File: src/rtl/rr_mux_arbiter.sv
// N-channel valid/ready mux: a round-robin or fixed-priority arbiter feeds a one-entry output register.
// Latency: one cycle from input transfer to out_data/out_valid.
// Backpressure: in_ready is low while the held word is stalled (out_valid && !out_ready); drain and load can share an edge.
module rr_mux_arbiter #(
  parameter int N_CH  = 4,
  parameter int WIDTH = 8,
  parameter int CNT_W = 16,
  parameter int CH_W  = $clog2(N_CH)
) (
  input  logic                    clk,
  input  logic                    rst_n,
  input  logic                    mode,
  input  logic [N_CH*WIDTH-1:0]   in_data,
  input  logic [N_CH-1:0]         in_valid,
  output logic [N_CH-1:0]         in_ready,
  output logic [WIDTH-1:0]        out_data,
  output logic [CH_W-1:0]         out_ch,
  output logic                    out_valid,
  input  logic                    out_ready,
  output logic [CNT_W-1:0]        xfer_cnt
);

  logic [CH_W-1:0]  ptr;
  logic [CH_W-1:0]  hi_idx;
  logic [CH_W-1:0]  lo_idx;
  logic [CH_W-1:0]  gnt_idx;
  logic             hi_found;
  logic             any_req;
  logic             load_en;
  logic             xfer;
  logic [WIDTH-1:0] sel_data;

  // The output register can take a new word when empty or being drained this cycle.
  assign load_en = !out_valid || out_ready;
  assign any_req = |in_valid;
  assign xfer    = rst_n && load_en && any_req;

  // Find the lowest requester overall and the lowest requester at or above the pointer.
  // Scanning downwards lets the last hit win, which is the lowest index.
  always_comb begin
    hi_idx   = '0;
    lo_idx   = '0;
    hi_found = 1'b0;
    for (int i = N_CH - 1; i >= 0; i--) begin
      if (in_valid[i]) begin
        lo_idx = CH_W'(i);
        if (CH_W'(i) >= ptr) begin
          hi_idx   = CH_W'(i);
          hi_found = 1'b1;
        end
      end
    end
  end

  // Round-robin wraps to the lowest requester when nothing sits at or above the pointer;
  // fixed priority ignores the pointer entirely.
  always_comb begin
    gnt_idx = lo_idx;
    if (!mode && hi_found) begin
      gnt_idx = hi_idx;
    end
  end

  // One-hot accept to the granted channel, gated by register availability and reset.
  always_comb begin
    in_ready = '0;
    if (xfer) begin
      in_ready[gnt_idx] = 1'b1;
    end
  end

  // Pick the granted channel's word out of the packed input bus.
  always_comb begin
    sel_data = '0;
    for (int i = 0; i < N_CH; i++) begin
      if (gnt_idx == CH_W'(i)) begin
        sel_data = in_data[i*WIDTH +: WIDTH];
      end
    end
  end

  // Output register, transfer counter and round-robin pointer.
  always_ff @(posedge clk) begin
    if (!rst_n) begin
      out_valid <= 1'b0;
      out_data  <= '0;
      out_ch    <= '0;
      xfer_cnt  <= '0;
      ptr       <= '0;
    end else begin
      if (xfer) begin
        out_valid <= 1'b1;
        out_data  <= sel_data;
        out_ch    <= gnt_idx;
        xfer_cnt  <= xfer_cnt + 1'b1;
        if (!mode) begin
          ptr <= (gnt_idx == CH_W'(N_CH - 1)) ? '0 : gnt_idx + 1'b1;
        end
      end else if (out_valid && out_ready) begin
        out_valid <= 1'b0;
      end
    end
  end

endmodule

File: config.mk
export PLATFORM = asap7
export DESIGN_NAME = rr_mux_arbiter
export DESIGN_NICKNAME = d
export VERILOG_FILES = /design/src/rtl/rr_mux_arbiter.sv
export SDC_FILE = /design/constraint.sdc
export NUM_CORES = 1
export LEC_CHECK = 0
export BUFFER_PORTS_ARGS = -buffer_cell BUFx2_ASAP7_75t_R
export CAP_MARGIN = 0
export CORE_MARGIN = 1
export CORE_UTILIZATION = 49
export CORNER = BC
export CTS_BUF_LIST = BUFx8_ASAP7_75t_R
export DETAILED_ROUTE_END_ITERATION = 12
export GPL_ROUTABILITY_DRIVEN = 0
export HOLD_SLACK_MARGIN = 6.0
export PLACE_DENSITY_LB_ADDON = 0.15
export SYNTH_ARGS = -nofsm -noshare
export SYNTH_HDL_FRONTEND = slang
export SYNTH_SLANG_ARGS = --single-unit
File: constraint.sdc
# times in ps, capacitances in fF
create_clock -name clk -period 210 [get_ports clk]
set_clock_uncertainty 20 [all_clocks]
set_input_delay 10.5 -clock clk [delete_from_list [all_inputs] [get_ports clk]]
set_output_delay 10.5 -clock clk [all_outputs]
set_load 1 [all_outputs]
==> results.toml, run 1 <==
[outcome]
status = "finished with violations"
violations = "negative setup slack"

[timing]
drv_slew = 0
fin_crit_ps = 239
fin_crit_sh_pct = 114
fin_ws_ps = -28.8
setup_viol = 12
rsz0062_at_grt = "true"
slew_headroom_pct = 82.5
hold_viol = 0
worstMarginPinSlew_ps = 56.0
fmax_mhz = 4190

[setup_path]
cp-start-kind = "flop"
arrival_ps = 208
worst_r2r_path_depth = 7
r2r-start = "ptr[1]$_SDFFE_PN0P_"
required_ps = 180
crit_type = "reg -> out"
startpoint = "ptr[1]$_SDFFE_PN0P_"
critical_path.endpoint_type = "output pin"
crit_fanout = 6

[power]
power.share.switching_pct = 27.4
power_frac_comb_pct = 33.8
vdd_drop_max_uv = 5890
pwr-share-clk_pct = 31.2
leakage_nw = 28.0
switchingPower_mw = 0.185
p_total_mw = 0.674
power.density_mw_per_mm2 = 15900
p_int_mw = 0.489
p_seq_share_pct = 35.0

[min_path]
hp-class = "in -> reg"
min_path_cells = 4
min_from = "mode"

[detailed_routing]
wl_m3_um = 307
wl_per_cell_um = 1.62
ant_nets = 0
dr_total_vias = 2745
drc_errors = 0
wl_um = 682
m2_length_um = 267
drt_first_iter_violations = 63
maxUsedRoutingLayer = "M5"
wl_m4_um = 63
first_pass_iters = 4
vias_per_cell = 6.52

[synthesis]
seq_area_frac_synth_pct = 27.7
syn_nets = 284
ys_ff_latch = 29
avgSynthCellArea_um2 = 0.125
yosys_warnings = 1
synth.distinct_cells = 33
syn_area_um2 = 30.5
synth_cells = 244

[floorplan]
start_util_pct = 51.5
coreArea_um2 = 59.2
io-pin-count = 71
floorplan.die_area_um2 = 97.8
die_w_um = 9.89
die_y_um = 9.89
num_rows = 28

[place]
dp_hpwl_um = 497
port_buffers = 70
dp_cells = 377

[final_layout]
final_cells = 421
synthToLayoutAreaGrowth_pct = 38.6
layout.nets = 404
diodes = 0
drive_above_1_share_pct = 60.5

[global_route]
overflow = 0
grt_pass1_wl_mm = 1.09
grt_max_degree = 31
grt_pass1_vias = 2632
track_usage_pct = 8.38

[clocking]
cts_tree = "built"
clk_latency_ps = 35
numCtsBuffers = 5
numClockSinks = 29
cts_root_buffer = "BUFx8"
clockBufferDepth = 2
cts.clk_slew.worst_paths_ps = 11
htreeDepth = 2

[flow_run]
maxCapViolCount = 0
## power by group through the flow
stage	Combinational (mW)	Clock, mW	Sequential (mW)
floorplan	0.154	0	0.242
global placement	0.198	0	0.242
detailed placement	0.199	0	0.242
CTS	0.222	0.212	0.236
global route	0.236	0.216	0.237
finish	0.227	0.210	0.236
## sequential cells by signal (all words and copies together) (netlist names)
register / count
out_data: 8
out_ch: 2
xfer_cnt: 16
ptr: 2
out_valid: 1
## cell usage in the layout, fill, tap and decap left out, drive strengths merged
cell	n
NOR2	5
NAND3	1
AOI21	4
OA211	13
DFFHQN	29
AND4	1
OA21	13
INV	34
OR3	9
AND2	21
NOR3	1
XNOR2	4
AO21	7
OAI21	8
OR5	3
OA222	2
OR2	4
AO31	9
AND3	20
BUF	138
AO222	9
OR4	14
AO22	8
NAND2	8
## per-layer routing
layer	global-route usage, %	up-vias
M1	-	1125
M6	0	0
M2	18.9	1412
M7	0	-
M5	4.01	0
M3	15.8	163
M4	2.40	45
## layout make-up
type | instances | area (um^2)
sequential | 29 | 8.47
multi-input combinational | 164 | 19.0
inverter | 32 | 1.43
clock buffer | 6 | 1.05
timing repair buffer | 132 | 10.6
clock inverter | 2 | 0.117
tap | 56 | 1.63
fill | 315 | 16.9
## worst max-delay path: stages (launching register included)
cell      delay, ps
DFFHQNx2         53
OAI21x1          16
AOI21x1          15
OR4x1            31
BUFx6f           16
AND2x4           15
AND2x4           14
BUFx6f           11
## cell families after synthesis
logic type | share of synthesized area [%]
DFF | 27.7
xor gates and xnor gates | 2.10
buffers and inverters | 11.6
and+or+nand+nor | 26.5
AOI/OAI and AO/OA | 32.0
## timing repair
item,4_1_cts,5_1_grt
gates resized for setup,11,2
pin swaps,4,5
setup buffers,4,1
endpoints found under the setup margin,4,14
hold buffers,30,0
hold endpoints to repair,26,0
cloned,0,1
## through the flow
stage | utilization, % | worst slack [ps] | hold WS [ps] | instance area (um^2) | setup TNS [ps]
after global routing | 71.4 | -33.1 | 8.62 | 42.3 | -251
after CTS | 70.8 | -28.2 | 6.56 | 41.9 | -206
after detailed placement | 63.7 | -2.86 | 14.4 | 37.7 | -25.4
final | 71.4 | -28.8 | 7.80 | 42.3 | -206
after global placement | 63.7 | -0.953 | 14.5 | 37.7 | -1.31
after floorplan | - | 0.458 | 0.197 | 30.5 | 0
## worst paths after layout
path	to	slack, ps
max	in_ready[2]	-29
min	ptr[1]$_SDFFE_PN0P_	8
max reg2reg	out_data[6]$_SDFFE_PN0P_	-12
min reg2reg	xfer_cnt[13]$_SDFFE_PN0P_	29
## synthesized netlist by cell type, drive strengths merged
cell type / n / area, um^2
AND2: 21 / 1.84
AND3: 20 / 1.75
AND4: 1 / 0.117
AO21: 7 / 0.627
AO22: 8 / 1.05
AO222: 9 / 1.57
AO31: 9 / 2.10
AOI21: 4 / 0.467
BUF: 20 / 2.11
DFFHQN: 29 / 8.46
INV: 32 / 1.43
NAND2: 8 / 0.700
NAND3: 1 / 0.160
NOR2: 5 / 0.437
NOR3: 1 / 0.160
OA21: 13 / 1.33
OA211: 13 / 1.52
OA222: 1 / 0.175
OAI21: 8 / 0.933
OR2: 4 / 0.350
OR3: 9 / 0.787
OR4: 14 / 1.44
OR5: 3 / 0.350
XNOR2: 4 / 0.642
(Power assumes the default switching activity.)
==> run 2, diff against run 1 <==
--- a/config.mk
+++ b/config.mk
@@ -14,7 +14,7 @@
 export DETAILED_ROUTE_END_ITERATION = 12
 export GPL_ROUTABILITY_DRIVEN = 0
 export HOLD_SLACK_MARGIN = 6.0
-export PLACE_DENSITY_LB_ADDON = 0.15
+export PLACE_DENSITY = 0.77
 export SYNTH_ARGS = -nofsm -noshare
 export SYNTH_HDL_FRONTEND = slang
 export SYNTH_SLANG_ARGS = --single-unit
==> run 2 against run 1 <==
The flow still finishes with violations (negative setup slack). Wire length is 3.4% higher. Final cell count is 0.48% lower. Sequential share of layout area is 0.42 points higher. Critical endpoint is now in_ready[3]. Largest power group unchanged. Highest routed layer unchanged.
==> results.toml, run 2 (synthesis results as in run 1) <==
[final_layout]
diodes = 0
drive_above_1_share_pct = 60.3
regMostFlops = "xfer_cnt"
reg.largest.list = "xfer_cnt: 16 flops, out_data: 8 flops"
synthToLayoutAreaGrowth_pct = 35.7
final_common_cell = "BUFx2"
largest_reg_flops = 16
final_cells = 419
layout.nets = 402
design_area_um2 = 41.4
final_cell_mix = "BUFx2 (100), INVx1 (31), BUFx3 (30)"

[setup_path]
max_stage_delay_ps = 52
r2r-end = "out_data[2]$_SDFFE_PN0P_"
arrival_ps = 206
crit_chain = "INVx3 -> OR3x1 -> BUFx3 -> OA21x2 -> AND2x2 -> AND2x2 -> BUFx2"
slowest_stage = "DFFHQNx2"
cp_top_family = "simple AND/OR/NAND/NOR gates"
crit_type = "reg -> out"
crit_fanout = 13
critPathBufInv = 3
critical_path.endpoint_type = "output pin"
worst_r2r_path_depth = 6
ff2ff_setup_slack_ps = -7
crit_top_cell = "AND2x2"
r2r-start = "ptr[1]$_SDFFE_PN0P_"
required_ps = 180
cp-start-kind = "flop"

[min_path]
min_from = "mode"
min_path_cells = 4
hold_end = "ptr[1]$_SDFFE_PN0P_"
hp-class = "in -> reg"

[detailed_routing]
wl_m3_um = 327
wl_per_cell_um = 1.68
vias_per_cell = 6.68
drt_first_iter_violations = 62
drc_errors = 0
first_pass_iters = 4
ant_nets = 0
wl_m4_um = 72
m2_length_um = 253
dr_total_vias = 2801
wl_um = 705

[place]
dp_worst_setup_slack_ps = -4.20
dp_hpwl_um = 519
dp_cells = 376
port_buffers = 70
post_dp_cell_area_um2 = 37.5

[power]
power.density_mw_per_mm2 = 16500
vdd_drop_max_uv = 4840
leakage_nw = 27.0

[floorplan]
floorplan.die_area_um2 = 97.8
io-pin-count = 71
start_util_pct = 51.5
die_y_um = 9.89
num_rows = 28
coreArea_um2 = 59.2
die_w_um = 9.89

[timing]
worst_hold_slack_ps = 8.30
setup_viol = 12
fmax_mhz = 4230
worstMarginPinSlew_ps = 54.7
fin_ws_ps = -26.6
fin_crit_ps = 237
hold_viol = 0
slew_headroom_pct = 82.9
rsz0062_at_grt = "true"
drv_slew = 0
fin_crit_sh_pct = 113

[clocking]
numCtsBuffers = 5
clk_latency_ps = 35
cts_root_buffer = "BUFx8"
cts.clk_slew.worst_paths_ps = 10
clockBufferDepth = 2
numClockSinks = 29
htreeDepth = 2
cts_tree = "built"

[global_route]
grt_pass1_vias = 2713
track_usage_pct = 9.09
overflow = 0
grt_max_degree = 31
grt_pass1_wl_mm = 1.17

[flow_run]
maxCapViolCount = 0

[outcome]
status = "finished with violations"
violations = "negative setup slack"
[run 2: timing repair]
item,CTS,global route
pin swaps,6,2
gates resized for setup,2,0
setup buffers,4,0
endpoints found under the setup margin,11,14
hold buffers,31,0
endpoints found under the hold margin,26,0
[run 2: power breakdown]
| group | total (mW) | switching, mW | internal [mW] |
|---|---|---|---|
| combinational | 0.216 | 0.0972 | 0.119 |
| clock | 0.230 | 0.0790 | 0.151 |
| sequential | 0.236 | 0.00620 | 0.230 |
[run 2: cell type report]
type / instances / area (um^2)
Multi-Input combinational cell: 163 / 18.5
Sequential cell: 29 / 8.47
Clock inverter: 1 / 0.0583
Timing Repair Buffer: 131 / 10.1
Tap cell: 56 / 1.63
Clock buffer: 7 / 1.22
Inverter: 32 / 1.43
Fill cell: 347 / 17.8
[run 2: how the worst max path moves through the flow]
stage / to / from / depth (start not counted) / slack, ps
2_1_floorplan: xfer_cnt[14]$_SDFFE_PN0P_ / xfer_cnt[6]$_SDFFE_PN0P_ / 5 / 0.5
3_3_place_gp: out_data[4]$_SDFFE_PN0P_ / ptr[1]$_SDFFE_PN0P_ / 6 / -2
3_5_place_dp: out_data[4]$_SDFFE_PN0P_ / ptr[1]$_SDFFE_PN0P_ / 6 / -4
4_1_cts: in_ready[2] / ptr[1]$_SDFFE_PN0P_ / 7 / -25
5_1_grt: in_ready[3] / ptr[1]$_SDFFE_PN0P_ / 7 / -34
6_report: in_ready[3] / ptr[1]$_SDFFE_PN0P_ / 7 / -27
[run 2: per-layer routing]
layer	share of wire, %	GRT usage, %
M2	36	19.3
M3	46	17.7
M4	10	2.77
M5	7.2	4.78
M6	0	0
M7	0	0
[run 2: per-stage QoR]
step,util (%),setup TNS (ps),total power [mW]
final,69.9,-150,0.682
after global placement,63.3,-13.1,0.437
after detailed placement,63.3,-40.8,0.438
after floorplan,-,0,0.396
after CTS,69.9,-125,0.682
after global routing,69.9,-216,0.700
[run 2: tightest hold or removal path, cell delays in order]
cell and delay (ps):
BUFx2 10, BUFx2 17, OA211x2 23, AO31x2 10
==> run 3, diff against run 2 <==
--- a/config.mk
+++ b/config.mk
@@ -14,7 +14,7 @@
 export DETAILED_ROUTE_END_ITERATION = 12
 export GPL_ROUTABILITY_DRIVEN = 0
 export HOLD_SLACK_MARGIN = 6.0
-export PLACE_DENSITY = 0.77
+export PLACE_DENSITY = 0.82
 export SYNTH_ARGS = -nofsm -noshare
 export SYNTH_HDL_FRONTEND = slang
 export SYNTH_SLANG_ARGS = --single-unit
==> run 3 against run 2 <==
The flow still finishes with violations (negative setup slack). Non-clock buffer count is 9 higher. Sequential power hardly changed. Utilization is 2.6 points higher. Highest routed layer unchanged.
==> results.toml, run 3 (synthesis results as in run 1) <==
[timing]
hold_viol = 0
drv_slew = 0
fin_crit_ps = 240
worst_hold_slack_ps = 9.19
fin_crit_sh_pct = 114
slew_headroom_pct = 83.4
rsz0062_at_grt = "true"
worstMarginPinSlew_ps = 53.2
setup_viol = 13
fin_ws_ps = -30.0
fmax_mhz = 4170

[floorplan]
io-pin-count = 71
coreArea_um2 = 59.2
die_y_um = 9.89
floorplan.die_area_um2 = 97.8
start_util_pct = 51.5
die_w_um = 9.89
num_rows = 28

[power]
p_seq_share_pct = 34.5
pwr-share-clk_pct = 30.1
switchingPower_mw = 0.192
power.share.switching_pct = 28.0
leakage_nw = 28.8
power_frac_comb_pct = 35.5
vdd_drop_max_uv = 5380
p_int_mw = 0.494
power.density_mw_per_mm2 = 16000

[flow_run]
maxCapViolCount = 0

[setup_path]
startpoint = "ptr[1]$_SDFFE_PN0P_"
arrival_ps = 210
r2r-start = "ptr[1]$_SDFFE_PN0P_"
crit_chain = "AND2x2 -> AO21x1 -> AO222x2 -> NAND2x1 -> AND3x1 -> BUFx3"
required_ps = 180
slowest_stage = "DFFHQNx2"
critPathBufInv = 1
max_stage_delay_ps = 51
crit_fanout = 5
crit_type = "reg -> out"
cp_num_cells = 6
cp_top_family = "compound AO/OA/AOI/OAI gates"
cp-start-kind = "flop"
ff2ff_setup_slack_ps = -22
r2r-end = "out_data[4]$_SDFFE_PN0P_"
critical_path.endpoint_type = "output pin"
worst_r2r_path_depth = 7
worstSetupEndpoint = "in_ready[1]"

[final_layout]
n_fill_cell = 266
layout.nets = 414
synthToLayoutAreaGrowth_pct = 40.7
reg.largest.list = "xfer_cnt: 16 flops, out_data: 8 flops"
postLayoutCoreUtil_pct = 72.5
multi_input_area_um2 = 19.1
final_cell_mix = "BUFx2 (97), BUFx3 (37), INVx1 (32)"
design_area_um2 = 42.9
largest_reg_flops = 16
diodes = 0
drive_above_1_share_pct = 61.2
regMostFlops = "xfer_cnt"
final_cells = 430
final_common_cell = "BUFx2"
regArea_um2 = 8.49

[place]
dp_cells = 377
dp_worst_setup_slack_ps = -3.21
port_buffers = 70
post_dp_cell_area_um2 = 37.6
dp_hpwl_um = 535

[detailed_routing]
m2_length_um = 278
wl_per_cell_um = 1.98
first_pass_iters = 4
wl_m3_um = 417
wl_um = 853
drt_first_iter_violations = 77
wl_m4_um = 109
ant_nets = 0
vias_per_cell = 6.95
dr_total_vias = 2987
drc_errors = 0

[global_route]
overflow = 0
grt_pass1_wl_mm = 1.29
grt_pass1_vias = 2844
grt_util_m2_pct = 21.6
grtUsagem3_pct = 21.5
track_usage_pct = 10.2
grt_max_degree = 31
busiest_layer = "M2"
gr-usage-m4_pct = 2.32

[outcome]
status = "finished with violations"
violations = "negative setup slack"

[clocking]
clockBufferDepth = 2
numClockSinks = 29
htreeDepth = 2
numCtsBuffers = 5
cts.clk_slew.worst_paths_ps = 10
cts_tree = "built"
cts_root_buffer = "BUFx8"
clk_latency_ps = 35

[min_path]
hp-class = "in -> reg"
==> run 3: changes by cell type in the layout (fill, tap and decap cells not counted), sizes merged <==
cell   previous run  this run
BUF             138       146
AND4              1         2
AO222             9        10
OR4              14        15
==> run 3: final cells by class <==
| type | count | share of cell area [%] |
|---|---|---|
| multi-input combinational | 166 | 44.5 |
| timing repair buffer | 140 | 26.1 |
| sequential | 29 | 19.8 |
| tap | 56 | 3.81 |
| inverter | 32 | 3.33 |
| clock buffer | 6 | 2.45 |
| clock inverter | 1 | 0.102 |
==> run 3: metrics by stage <==
step	TNS, ps	power (mW)
2_1_floorplan	0	0.396
3_5_place_dp	-9.96	0.440
3_3_place_gp	-1.93	0.438
6_report	-246	0.686
4_1_cts	-163	0.671
5_1_grt	-287	0.700
==> run 3: worst min path at each step <==
stage / depth (start not counted) / startpoint / to / slack (ps)
final: 4 / in_data[23] / out_data[7]$_SDFFE_PN0P_ / 9
after global routing: 4 / mode / ptr[1]$_SDFFE_PN0P_ / 9
after CTS: 4 / mode / ptr[1]$_SDFFE_PN0P_ / 9
after detailed placement: 3 / out_ready / out_valid$_SDFFE_PN0P_ / 15
after global placement: 3 / out_ready / out_valid$_SDFFE_PN0P_ / 14
after floorplan: 2 / out_ready / out_valid$_SDFFE_PN0P_ / 0.2
==> run 3: repair_timing <==
action                                  in CTS  in global routing
hold buffers                                31                  0
gates resized for setup                     11                  4
setup buffers                                9                  3
endpoints found under the hold margin       26                  0
gates cloned                                 2                  1
pin swaps                                    9                  4
endpoints found under the setup margin      12                 13
==> run 3: routing by layer <==
| metal | vias up | part of all wire [%] |
|---|---|---|
| M7 | - | 0 |
| M6 | 0 | 0 |
| M5 | 0 | 5.6 |
| M4 | 62 | 13 |
| M3 | 294 | 49 |
| M2 | 1480 | 33 |
| M1 | 1151 | - |
==> run 3: worst min-delay path: stages <==
cell,delay (ps)
BUFx2,10
OA211x2,16
OR4x1,13
AO31x2,15
==> run 3: power groups by stage <==
stage	sequential [mW]	clock (mW)	combinational [mW]
global route	0.237	0.212	0.251
global placement	0.242	0	0.196
CTS	0.236	0.204	0.231
detailed placement	0.242	0	0.198
floorplan	0.242	0	0.154
finish	0.237	0.206	0.244
